<file path="src/rtl/alu_result_buf.sv">
// Result buffer behind the 16-bit adder: captures C plus Z/N/V/CY flags into a small
// FIFO with valid/ready toward write-back, and keeps a sticky overflow bit.
module alu_result_buf #(
    parameter int WIDTH = 16,
    parameter int DEPTH = 2,
    parameter int CNTW  = 2
) (
    input  logic             clk,
    input  logic             rst_n,
    input  logic             in_valid,
    output logic             in_ready,
    input  logic [WIDTH-1:0] in_c,
    input  logic             in_vout,
    input  logic             in_cout,
    input  logic             in_coe,
    output logic             out_valid,
    input  logic             out_ready,
    output logic [WIDTH-1:0] out_c,
    output logic             out_z,
    output logic             out_n,
    output logic             out_v,
    output logic             out_cy,
    output logic             sticky_v,
    input  logic             clr_sticky,
    output logic [CNTW-1:0]  count
);

    localparam int PW = (DEPTH > 1) ? $clog2(DEPTH) : 1;

    typedef struct packed {
        logic [WIDTH-1:0] c;
        logic             z;
        logic             n;
        logic             v;
        logic             cy;
    } entry_t;

    entry_t          r_mem [DEPTH];
    logic [PW-1:0]   r_wr;
    logic [PW-1:0]   r_rd;
    logic [CNTW-1:0] r_count;
    logic            r_sticky;
    logic            r_cy_hold;

    logic            w_push;
    logic            w_pop;
    logic            w_cy;
    entry_t          w_new;
    entry_t          w_head;

    // in_ready depends only on registered count, so a pop never frees a slot same-cycle
    assign in_ready  = (r_count < CNTW'(DEPTH));
    assign out_valid = (r_count != '0);
    assign w_push    = in_valid & in_ready;
    assign w_pop     = out_valid & out_ready;

    // in_coe gates in_cout so an undriven carry never reaches storage
    assign w_cy      = in_coe ? r_cy_hold : in_cout;

    always_comb begin
        w_new    = '0;
        w_new.c  = in_c;
        w_new.z  = (in_c == '0);
        w_new.n  = in_c[WIDTH-1];
        w_new.v  = in_vout;
        w_new.cy = w_cy;
    end

    always_ff @(posedge clk) begin
        if (w_push) r_mem[r_wr] <= w_new;
    end

    always_ff @(posedge clk or negedge rst_n) begin
        if (!rst_n) begin
            r_wr      <= '0;
            r_rd      <= '0;
            r_count   <= '0;
            r_sticky  <= 1'b0;
            r_cy_hold <= 1'b0;
        end else begin
            if (w_push) begin
                r_wr <= (r_wr == PW'(DEPTH-1)) ? '0 : r_wr + 1'b1;
                if (!in_coe) r_cy_hold <= in_cout;
            end
            if (w_pop)
                r_rd <= (r_rd == PW'(DEPTH-1)) ? '0 : r_rd + 1'b1;
            case ({w_push, w_pop})
                2'b10:   r_count <= r_count + 1'b1;
                2'b01:   r_count <= r_count - 1'b1;
                default: r_count <= r_count;
            endcase
            if (w_push && in_vout) r_sticky <= 1'b1;
            else if (clr_sticky)   r_sticky <= 1'b0;
        end
    end

    // Stale storage stays invisible: every head field is zero unless out_valid
    always_comb begin
        w_head = '0;
        if (out_valid) w_head = r_mem[r_rd];
    end

    assign out_c    = w_head.c;
    assign out_z    = w_head.z;
    assign out_n    = w_head.n;
    assign out_v    = w_head.v;
    assign out_cy   = w_head.cy;
    assign sticky_v = r_sticky;
    assign count    = r_count;

endmodule

</file>
<file path="config.mk">
export PLATFORM = asap7
export DESIGN_NAME = alu_result_buf
export DESIGN_NICKNAME = d
export VERILOG_FILES = /design/src/rtl/alu_result_buf.sv
export SDC_FILE = /design/constraint.sdc
export NUM_CORES = 1
export LEC_CHECK = 0
export BUFFER_PORTS_ARGS = -buffer_cell BUFx2_ASAP7_75t_R
export CORE_ASPECT_RATIO = 1.25
export CORE_MARGIN = 1.2
export CORE_UTILIZATION = 28
export CORNER = TC
export CTS_CLUSTER_DIAMETER = 8
export DETAILED_ROUTE_END_ITERATION = 8
export RECOVER_POWER = 50
export SLEW_MARGIN = 20
export SYNTH_ARGS = -nofsm -noshare
export SYNTH_HDL_FRONTEND = slang
export SYNTH_SLANG_ARGS = --single-unit
export TNS_END_PERCENT = 100
</file>
<file path="constraint.sdc">
# times in ps, capacitances in fF
create_clock -name clk -period 550 [get_ports clk]
set_input_delay 0 -clock clk [delete_from_list [all_inputs] [get_ports clk]]
set_output_delay 0 -clock clk [all_outputs]
set_load 0.5 [all_outputs]
</file>
==> impl_results.md, run 1 <==
* Dpl hpwl at 433 microns
* CTS max path bufs at 2
* Clock Tree Root: BUFx4
* Endpoints failing hold at 1
* Vias per cell at 5.47
* Avg Inst Size Synth at 0.136 sq um
* Violated checks: negative hold slack
* Routability congestion estimate at just over 0.5
* Worst path max stage delay at 175 ps
* Worst path required time at 607 ps
* Seq cells post-synth at 44
* Max FO, Critical Path at 36
* Core area at 109 sq um
* H-tree depth at 2
* Avg WL per Cell at 1.53 microns
* Proportion of layout cells with a drive suffix above 1 at 52.6%
* Clk Latency, worst-skew pair at 57 ps
* Synth area leader: DFFHQNx1
* Die Width at 11.9 microns
* Initial drt markers at just under 90
* PortBufs at 48
* Fin area at 40.9 sq um
* Pleak at 31.2 nW
* Post-route clock period utilization at 74.1%
* Drt first pass iters at 3
* Worst Path Class, Setup: reg2reg
* Final ANT Viol Nets at 0
* Fillers at between 500 and 600
* Highest Clock Rate at roughly 2500 MHz
* Synth area leaders: DFFHQNx1 35%, DFFASRHQNx1 7.3%, OA211x2 7.1%
* Most used flip-flop cell after synthesis: DFFHQNx1
* CP Capture Type: register
* Asr flop ratio synth at 13.6%
* Nets at 354
* Fin Setup TNS at 0 ps
* Worst hold margin at -0.142 ps
* P&R area growth vs syn at 30.9%
* Routed wire length at 637 microns
* I/O pin count at 49
* Die H at 14.2 microns
* Worst IR drop on VDD at 3.16 mV
* CTS tree: built
* Num rows at 43
* # Max-Cap Violations at 0
* Post-synth top area share at roughly 35%
* Diodes inserted at 0
* Initial Util at 28.7%
* Post-CTS sizing at 0
* Slew Limit Fails at 0
* Largest net degree at the start of global routing at 37
* Vias after detailed routing at 2281
* Worst clock skew at 2.71 ps
* Crit-path cells: AND3x1, NOR2x1, AO21x1, BUFx2
* Slew HR at 2.02%
* Count of cell types in the netlist at 29
* Slew @ Worst Pin at 314 ps
* Power density over cell area at about 14000 mW/mm^2
* Drc violations at 0
* Die ar. at 168 sq um
* Cells after Synth at 230
* Total track usage at 4.72%
* First-pass GRT wire length at 1020 microns
* Vias in the first global route at 2293
* Cell Area, Synth at between 30 and 40 sq um
* Sequential fraction of the synthesis area at 42.7%
* Remaining Overflow, GRT at 0
* CTS clk-pin slew, worst paths at 27 ps
* Tmin final at 407 ps
* DP Area at 35.4 sq um
* Critical path's slowest cell: AND3x1
* Worst Setup Start Kind: register
* RSZ-0062 raised after global routing: no
* Clk sinks at 44
* Worst EP arrival at 464 ps
* Status: finished, violations left
* Final-report setup violation count at 0
* Clock buffer count from CTS at 5
* Yosys warnings at 1
* Hold Path Class: in2reg
## power by group
group | leakage (nW) | total [mW] | internal [mW] | switching [mW]
registers | 9.73 | 0.221 | 0.176 | 0.0443
logic | 19.3 | 0.263 | 0.160 | 0.103
clock network | 2.17 | 0.0886 | 0.0559 | 0.0327
total | 31.2 | 0.572 | 0.392 | 0.180
## synth_stat cells (2+ instances only)
library cell	instances
OR3x1	19
NAND2x1	21
OA31x2	2
BUFx3	3
NOR2x1	22
AO31x2	2
BUFx12f	3
AO21x2	11
OA211x2	19
OA21x2	18
XNOR2x2	2
DFFHQNx1	38
DFFASRHQNx1	6
INVx1	24
BUFx2	11
AO21x1	8
OAI21x1	3
BUFx6f	2
AND2x2	3
OR4x1	4
## placed cells by master (no fill, tap or decap)
master         n
OA21x2        18
INVx1         24
AO21x1         8
AND3x1         1
BUFx3          1
BUFx4f         1
AO31x2         2
DFFHQNx1      38
BUFx24         2
AO32x1         1
NOR2x1        23
DFFASRHQNx1    6
AO21x2        11
NAND3x1        1
XOR2x2         1
OA31x2         2
AOI21x1        1
OA211x2       19
OR3x1         19
BUFx4          5
XNOR2x2        2
AND2x2         3
BUFx2        106
OR2x2          1
OAI21x1        3
NAND2x1       22
OR4x1          4
TIEHIx1        6
## critical path, delay by kind of cell, from the launching register on
family,cells,cell delay [ps]
buffers and inverters,1,20
AO/OA/AOI/OAI,1,29
flip-flops,1,140
AND/OR/NAND/NOR,2,211
## layout make-up
cell class	count	area (sq um)	area share, %
clock buffer	8	1.50	3.67
inverter	24	1.05	2.56
multi-input combinational	142	14.4	35.3
sequential	44	13.4	32.6
tap	86	2.51	6.13
tie	6	0.262	0.641
timing repair buffer	107	7.81	19.1
## state kept, by name (all words and copies together), names as in the netlist
| name | count |
|---|---|
| count | 2 |
| r_rd | 1 |
| r_cy_hold | 1 |
| r_mem | 38 |
| r_wr | 1 |
| sticky_v | 1 |
## stage by stage
| step | power [mW] | std cells | util [%] | setup slack (ps) | hold WS [ps] |
|---|---|---|---|---|---|
| finish | 0.572 | 417 | 37.5 | 143 | -0.142 |
| global route | 0.596 | 417 | 37.5 | 123 | 0.142 |
| CTS | 0.579 | 416 | 37.7 | 225 | 0.693 |
| detailed placement | 0.477 | 351 | 32.5 | 250 | -1.69 |
| global placement | 0.474 | 351 | 32.5 | 253 | -1.64 |
| floorplan | 0.433 | 235 | - | 345 | -21.2 |
## cells by family (layout without fill, tap and decap cells)
| kind of cell | Yosys count | after routing | synth area share (%) |
|---|---|---|---|
| flip-flops | 44 | 44 | 42.7 |
| AO/OA/AOI/OAI | 65 | 65 | 23.5 |
| AND/OR/NAND/NOR | 74 | 74 | 21.9 |
| buffers and inverters | 43 | 139 | 10.2 |
| XOR/XNOR | 3 | 3 | 1.54 |
| other | 1 | 6 | 0.140 |
## per-layer routing
layer,up-vias,wire length (microns),share of wire [%],GRT usage [%]
M1,958,-,-,-
M2,1200,255,40,10.5
M3,98,305,48,9.22
M4,25,52,8.2,1.90
M5,0,24,3.8,1.46
M6,0,0,0,0
M7,-,0,0,0
## what timing repair did
item / 4_1_cts / 5_1_grt
hold buffers: 57 / 1
setup buffers: 0 / 0
hold endpoints to repair: 49 / 1
## final timing paths
path,startpoint,to,slack (ps),cells past startpoint
worst min-delay path,in_c[13],r_mem[0][17],-0.1,4
worst min register to register,r_mem[1][7],r_mem[1][7],66,2
worst max-delay path,r_wr,r_mem[0][5],143,4
min in group asynchronous,rst_n,r_cy_hold,10,6
worst max register to register,r_wr,r_mem[0][5],143,4
max in group asynchronous,rst_n,r_wr,524,6
Power figures use the tool's default switching activity.
==> inputs of run 2 (changes only) <==
==> constraint.sdc (replaced) <==
# times in ps, capacitances in fF
create_clock -name clk -period 360 [get_ports clk]
set_input_delay 0 -clock clk [delete_from_list [all_inputs] [get_ports clk]]
set_output_delay 0 -clock clk [all_outputs]
set_load 0.5 [all_outputs]
==> run 2 against run 1 <==
Net effect: the flow now finishes without violations; sequential share of layout area rose by 0.45 points; global-route usage up 0.093 points; maximum frequency is 32% higher; worst setup slack got worse by 91 ps; largest power group unchanged; worst hold slack better by 0.94 ps; clock power fell by 1%; die area did not move; sequential power rose by 43%; critical path depth down 1; count of clock-buffer cells in the layout fell by 1; register-to-register slack lost 91 ps.
==> impl_results.md, run 2 (same netlist as run 1, synthesis figures left out) <==
* Status: completed
* Diodes inserted at 0 (unchanged)
* Worst clock skew at 2.84 ps (+0.130 ps)
* Total Power at 826 uW (+44%)
* CTS Hold Bufs at 56 (-1.8%)
* Avg WL per Cell at 1.52 microns (-0.63%)
* Die H at 14.2 microns (unchanged)
* I/O pin count at 49 (unchanged)
* Pleak at 30.2 nW (-3.2%)
* Worst Setup Start Kind: register
* Largest net degree at the start of global routing at 37 (unchanged)
* Die ar. at 168 sq um (unchanged)
* Die Width at 11.9 microns (unchanged)
* Remaining Overflow, GRT at 0 (unchanged)
* Clk Latency, worst-skew pair at 56 ps (about the same)
* Drc violations at 0 (unchanged)
* Final-report setup violation count at 0 (unchanged)
* Placed instance count at 353 (+0.57%)
* Vias per cell at 5.48 (+0.26%)
* CP Capture Type: register
* CTS max path bufs at 2 (unchanged)
* Post-CTS Setup Bufs at 0 (unchanged)
* Proportion of layout cells with a drive suffix above 1 at 53.2% (+0.60 points)
* Power density over cell area at 20400 mW/mm^2 (+46%)
* RSZ-0062 raised after global routing: no
* Core area at 109 sq um (unchanged)
* Highest Clock Rate at 3250 MHz (+32%)
* Drt first pass iters at 2 (-1)
* CTS clk-pin slew, worst paths at 26 ps (-2 ps)
* M4 WL at 44 microns (-15%)
* Post-route clock period utilization at 85.5% (+11 points)
* Max reg flops at 38 (unchanged)
* Slew Limit Fails at 0 (unchanged)
* P&R area growth vs syn at 29.1%
* Worst path required time at 413 ps (-194 ps)
* Dpl hpwl at 434 microns (+0.14%)
* Non-Filler Instances at 417 (unchanged)
* Num rows at 43 (unchanged)
* Slew HR at 45.4% (+43 points)
* CTS tree: built
* Clk sinks at 44 (unchanged)
* Clock Tree Root: BUFx4
* Biggest register: r_mem
* Max FO, Critical Path at 25 (-31%)
* H-tree depth at 2 (unchanged)
* PortBufs at 48 (unchanged)
* Most frequent cells in the layout: 106 x BUFx2, 38 x DFFHQNx1, 24 x INVx1
* Final ANT Viol Nets at 0 (unchanged)
* Total track usage at 4.81% (+0.093 points)
* Fillers at 583 (+7.6%)
* # Max-Cap Violations at 0 (unchanged)
* Worst IR drop on VDD at 6.05 mV (+91%)
* Commonest non-fill, non-tap cell in the layout: BUFx2
* Vias after detailed routing at 2287 (+0.26%)
* Slew @ Worst Pin at 175 ps (-139 ps)
* WL M2 at 257 microns (+0.78%)
* Clock buffer count from CTS at 5 (unchanged)
* Vias in the first global route at 2345 (+2.3%)
* Post-CTS sizing at 0 (unchanged)
* Initial Util at 28.7% (unchanged)
* Routed wire length at 633 microns (-0.63%)
* Hold Path Class: in2reg
* Endpoints failing hold at 0 (-1)
* Initial drt markers at 40 (-55%)
* Fin Setup TNS at 0 ps (unchanged)
* First-pass GRT wire length at 1040 microns (+1.9%)
* Worst Path Class, Setup: reg2reg
* M3 WL post-DR at 309 microns (+1.3%)
* Tmin final at 308 ps (-99.4 ps)
* Nets at 354 (unchanged)
* Worst EP arrival at 361 ps (-103 ps)
* Register Area at 13.4 sq um (unchanged)
* Routability congestion estimate at 0.523 (+2.0%)
* Area of the multi-input gates at 14.5 sq um (+0.50%)
## run 2: per-layer routing
layer	up-vias	track usage [%]	share of wire [%]
M4	25	1.81	7.0
M6	0	0	0
M3	93	9.97	49
M2	1211	10.1	41
M7	-	0	0
M1	958	-	-
M5	0	1.46	3.5
## run 2: area by class of cell
class	instances	area share, %
Multi-Input combinational cell	142	36.0
Sequential cell	44	33.1
Timing Repair Buffer	107	19.4
Tap cell	86	6.21
Inverter	24	2.60
Clock buffer	7	1.95
Tie cell	6	0.650
Clock inverter	1	0.181
## run 2: where the power goes
part | internal [mW] | total, mW | switching, mW
clock | 0.0407 | 0.0874 | 0.0467
sequential | 0.269 | 0.315 | 0.0462
combinational | 0.244 | 0.423 | 0.179
## run 2: per-stage QoR
| step | utilization, % | instance area [sq um] | worst slack, ps | hold WS, ps |
|---|---|---|---|---|
| final | 37.0 | 40.4 | 52.0 | 0.799 |
| after CTS | 37.2 | 40.6 | 48.9 | 1.29 |
| after detailed placement | 32.7 | 35.6 | 82.1 | -1.58 |
| after floorplan | - | 31.5 | 155 | -21.2 |
| after global placement | 32.7 | 35.6 | 89.6 | -1.72 |
| after global routing | 37.0 | 40.4 | 33.4 | 0.241 |
## run 2: path summary, 6_finish.rpt
path,from,endpoint,slack (ps),depth (start not counted)
setup / recovery,count[1],r_mem[1][14],52,3
hold / removal,in_c[15],r_mem[0][2],0.8,4
setup reg to reg,count[1],r_mem[1][14],52,3
hold reg to reg,r_mem[1][10],r_mem[1][10],67,2
max in group asynchronous,rst_n,r_rd,331,6
min in group asynchronous,rst_n,r_cy_hold,12,6
## run 2: worst max-delay path, stage by stage, from the launching register on
cell and delay (ps):
DFFASRHQNx1 95, NAND2x2 72, NOR2x1 85, OA21x2 46
==> inputs of run 3 (changes only) <==
--- a/config.mk
+++ b/config.mk
@@ -13,6 +13,7 @@
 export CTS_CLUSTER_DIAMETER = 8
 export DETAILED_ROUTE_END_ITERATION = 8
 export RECOVER_POWER = 50
+export REMOVE_ABC_BUFFERS = 1
 export SLEW_MARGIN = 20
 export SYNTH_ARGS = -nofsm -noshare
 export SYNTH_HDL_FRONTEND = slang
==> run 3 against run 2 <==
Net effect: critical path depth rose by 1; worst hold slack improved by 0.84 ps; sequential share of layout area fell by 0.060 points; maximum frequency rose by 5.3%; sequential power barely moved; global-route usage fell by 0.17 points; critical endpoint is now r_mem[0][2]; highest routed layer unchanged.
==> impl_results.md, run 3 (same netlist as run 1, synthesis figures left out) <==
* Highest Clock Rate at 3420 MHz (+5.3%)
* DP Area at 35.7 sq um (+0.25%)
* Post-CTS sizing at 0 (unchanged)
* Fillers at 579 (-0.69%)
* Vias per cell at 5.53 (+0.92%)
* Worst hold margin at 1.64 ps (+0.844 ps)
* Status: completed
* Initial Util at 28.7% (unchanged)
* Most frequent cells in the layout: 108 x BUFx2, 38 x DFFHQNx1, 24 x INVx1
* Die Width at 11.9 microns (unchanged)
* Vias after detailed routing at 2319 (+1.4%)
* Drc violations at 0 (unchanged)
* CTS clk-pin slew, worst paths at 26 ps (about the same)
* Final-report setup violation count at 0 (unchanged)
* Remaining Overflow, GRT at 0 (unchanged)
* Post-route clock period utilization at 81.2% (-4.3 points)
* Pleak at 30.1 nW (-0.12%)
* Clock Tree Root: BUFx4
* Slew HR at 47.4% (+1.9 points)
* Largest net degree at the start of global routing at 37 (unchanged)
* Worst Setup Start Kind: register
* Clk sinks at 44 (unchanged)
* Nets at 356 (+0.56%)
* Area of the multi-input gates at 14.6 sq um (+0.40%)
* Clock buffer count from CTS at 5 (unchanged)
* Non-Filler Instances at 419 (+0.48%)
* H-tree depth at 2 (unchanged)
* Die ar. at 168 sq um (unchanged)
* CTS max path bufs at 2 (unchanged)
* Worst Path Class, Setup: reg2reg
* P&R area growth vs syn at 29.4%
* Die H at 14.2 microns (unchanged)
* Core area at 109 sq um (unchanged)
* Hold Path Class: in2reg
* Commonest non-fill, non-tap cell in the layout: BUFx2
* Worst path required time at 415 ps (+3 ps)
* Biggest register: r_mem
* Tmin final at 292 ps (-15.5 ps)
* Setup WS pre-CTS at 85.8 ps (+3.77 ps)
* Clk Latency, worst-skew pair at 57 ps (about the same)
* Max reg flops at 38 (unchanged)
* Register Area at 13.4 sq um (unchanged)
* Total track usage at 4.64% (-0.17 points)
* Routed wire length at 615 microns (-2.8%)
* Num rows at 43 (unchanged)
* WL M2 at 245 microns (-4.7%)
* Worst IR drop on VDD at 5.30 mV (-12%)
* Routability congestion estimate at 0.512 (-2.1%)
* Initial drt markers at 25 (-38%)
* Power density over cell area at 20300 mW/mm^2 (-0.81%)
* Fin Setup TNS at 0 ps (unchanged)
* # Max-Cap Violations at 0 (unchanged)
* M3 WL post-DR at 295 microns (-4.5%)
* Final ANT Viol Nets at 0 (unchanged)
* Endpoints failing hold at 0 (unchanged)
* I/O pin count at 49 (unchanged)
* CP Capture Type: register
* M4 WL at 50 microns (+14%)
* Avg WL per Cell at 1.47 microns (-3.3%)
* Total Power at 820 uW (-0.63%)
* Diodes inserted at 0 (unchanged)
* Fin area at 40.5 sq um (+0.18%)
* Utilization after layout at 37.1% (+0.067 points)
* Max FO, Critical Path at 36 (+44%)
* PortBufs at 48 (unchanged)
* Min setup slack post-route at 67.5 ps (+15.5 ps)
* Dpl hpwl at 430 microns (-0.83%)
* Worst clock skew at 3.31 ps (+0.472 ps)
* Slew Limit Fails at 0 (unchanged)
* RSZ-0062 raised after global routing: no
* Proportion of layout cells with a drive suffix above 1 at 53.8% (+0.58 points)
* Slew @ Worst Pin at 168 ps (-6.13 ps)
* First-pass GRT wire length at 1020 microns (-2.6%)
* Worst EP arrival at 348 ps (-13 ps)
* Drt first pass iters at 3 (+1)
* CTS tree: built
* Vias in the first global route at 2308 (-1.6%)
* Placed instance count at 354 (+0.28%)
[run 3: cell count changes in the layout (fill, tap and decap cells not counted)]
cell	change
NOR2x1	-1
BUFx2	+2
BUFx10	-1
NOR2x2	+1
INVx3	+1
[run 3: final timing paths]
kind	startpoint	endpoint	slack (ps)	cells past startpoint
worst min-delay path	in_c[14]	r_mem[0][18]	2	4
worst max register to register	count[1]	r_mem[0][2]	68	4
min in group asynchronous	rst_n	sticky_v	10	6
worst min register to register	r_mem[1][2]	r_mem[1][2]	67	2
worst max-delay path	count[1]	r_mem[0][2]	68	4
max in group asynchronous	rst_n	r_rd	334	6
[run 3: critical path, stage by stage (launching register included)]
cell and delay, ps:
DFFASRHQNx1 97, AND3x2 112, NOR2x1 29, AO21x1 27, BUFx2 19
[run 3: report_power, final]
| group | total (mW) | switching, mW | internal (mW) | leakage (nW) |
|---|---|---|---|---|
| clock network | 0.0786 | 0.0483 | 0.0303 | 0.819 |
| registers | 0.316 | 0.0464 | 0.269 | 9.73 |
| logic | 0.426 | 0.181 | 0.246 | 19.6 |
| total | 0.820 | 0.275 | 0.545 | 30.1 |
[run 3: what timing repair did]
item | 4_1_cts | 5_1_grt
endpoints found under the hold margin | 49 | 1
hold buffers | 56 | 1
setup buffers | 0 | 0
[run 3: cell type report]
type,count,area share [%]
tie,6,0.649
sequential,44,33.0
clock inverter,2,0.360
inverter,24,2.59
clock buffer,6,1.44
multi-input combinational,142,36.0
tap,86,6.20
timing repair buffer,109,19.7
[run 3: routing by layer]
layer | GRT usage, % | vias to the layer above | part of all wire [%]
M6 | 0 | 0 | 0
M1 | - | 962 | -
M5 | 1.34 | 0 | 3.7
M3 | 9.53 | 89 | 48
M4 | 2.02 | 25 | 8.1
M7 | 0 | - | 0
M2 | 9.67 | 1243 | 40
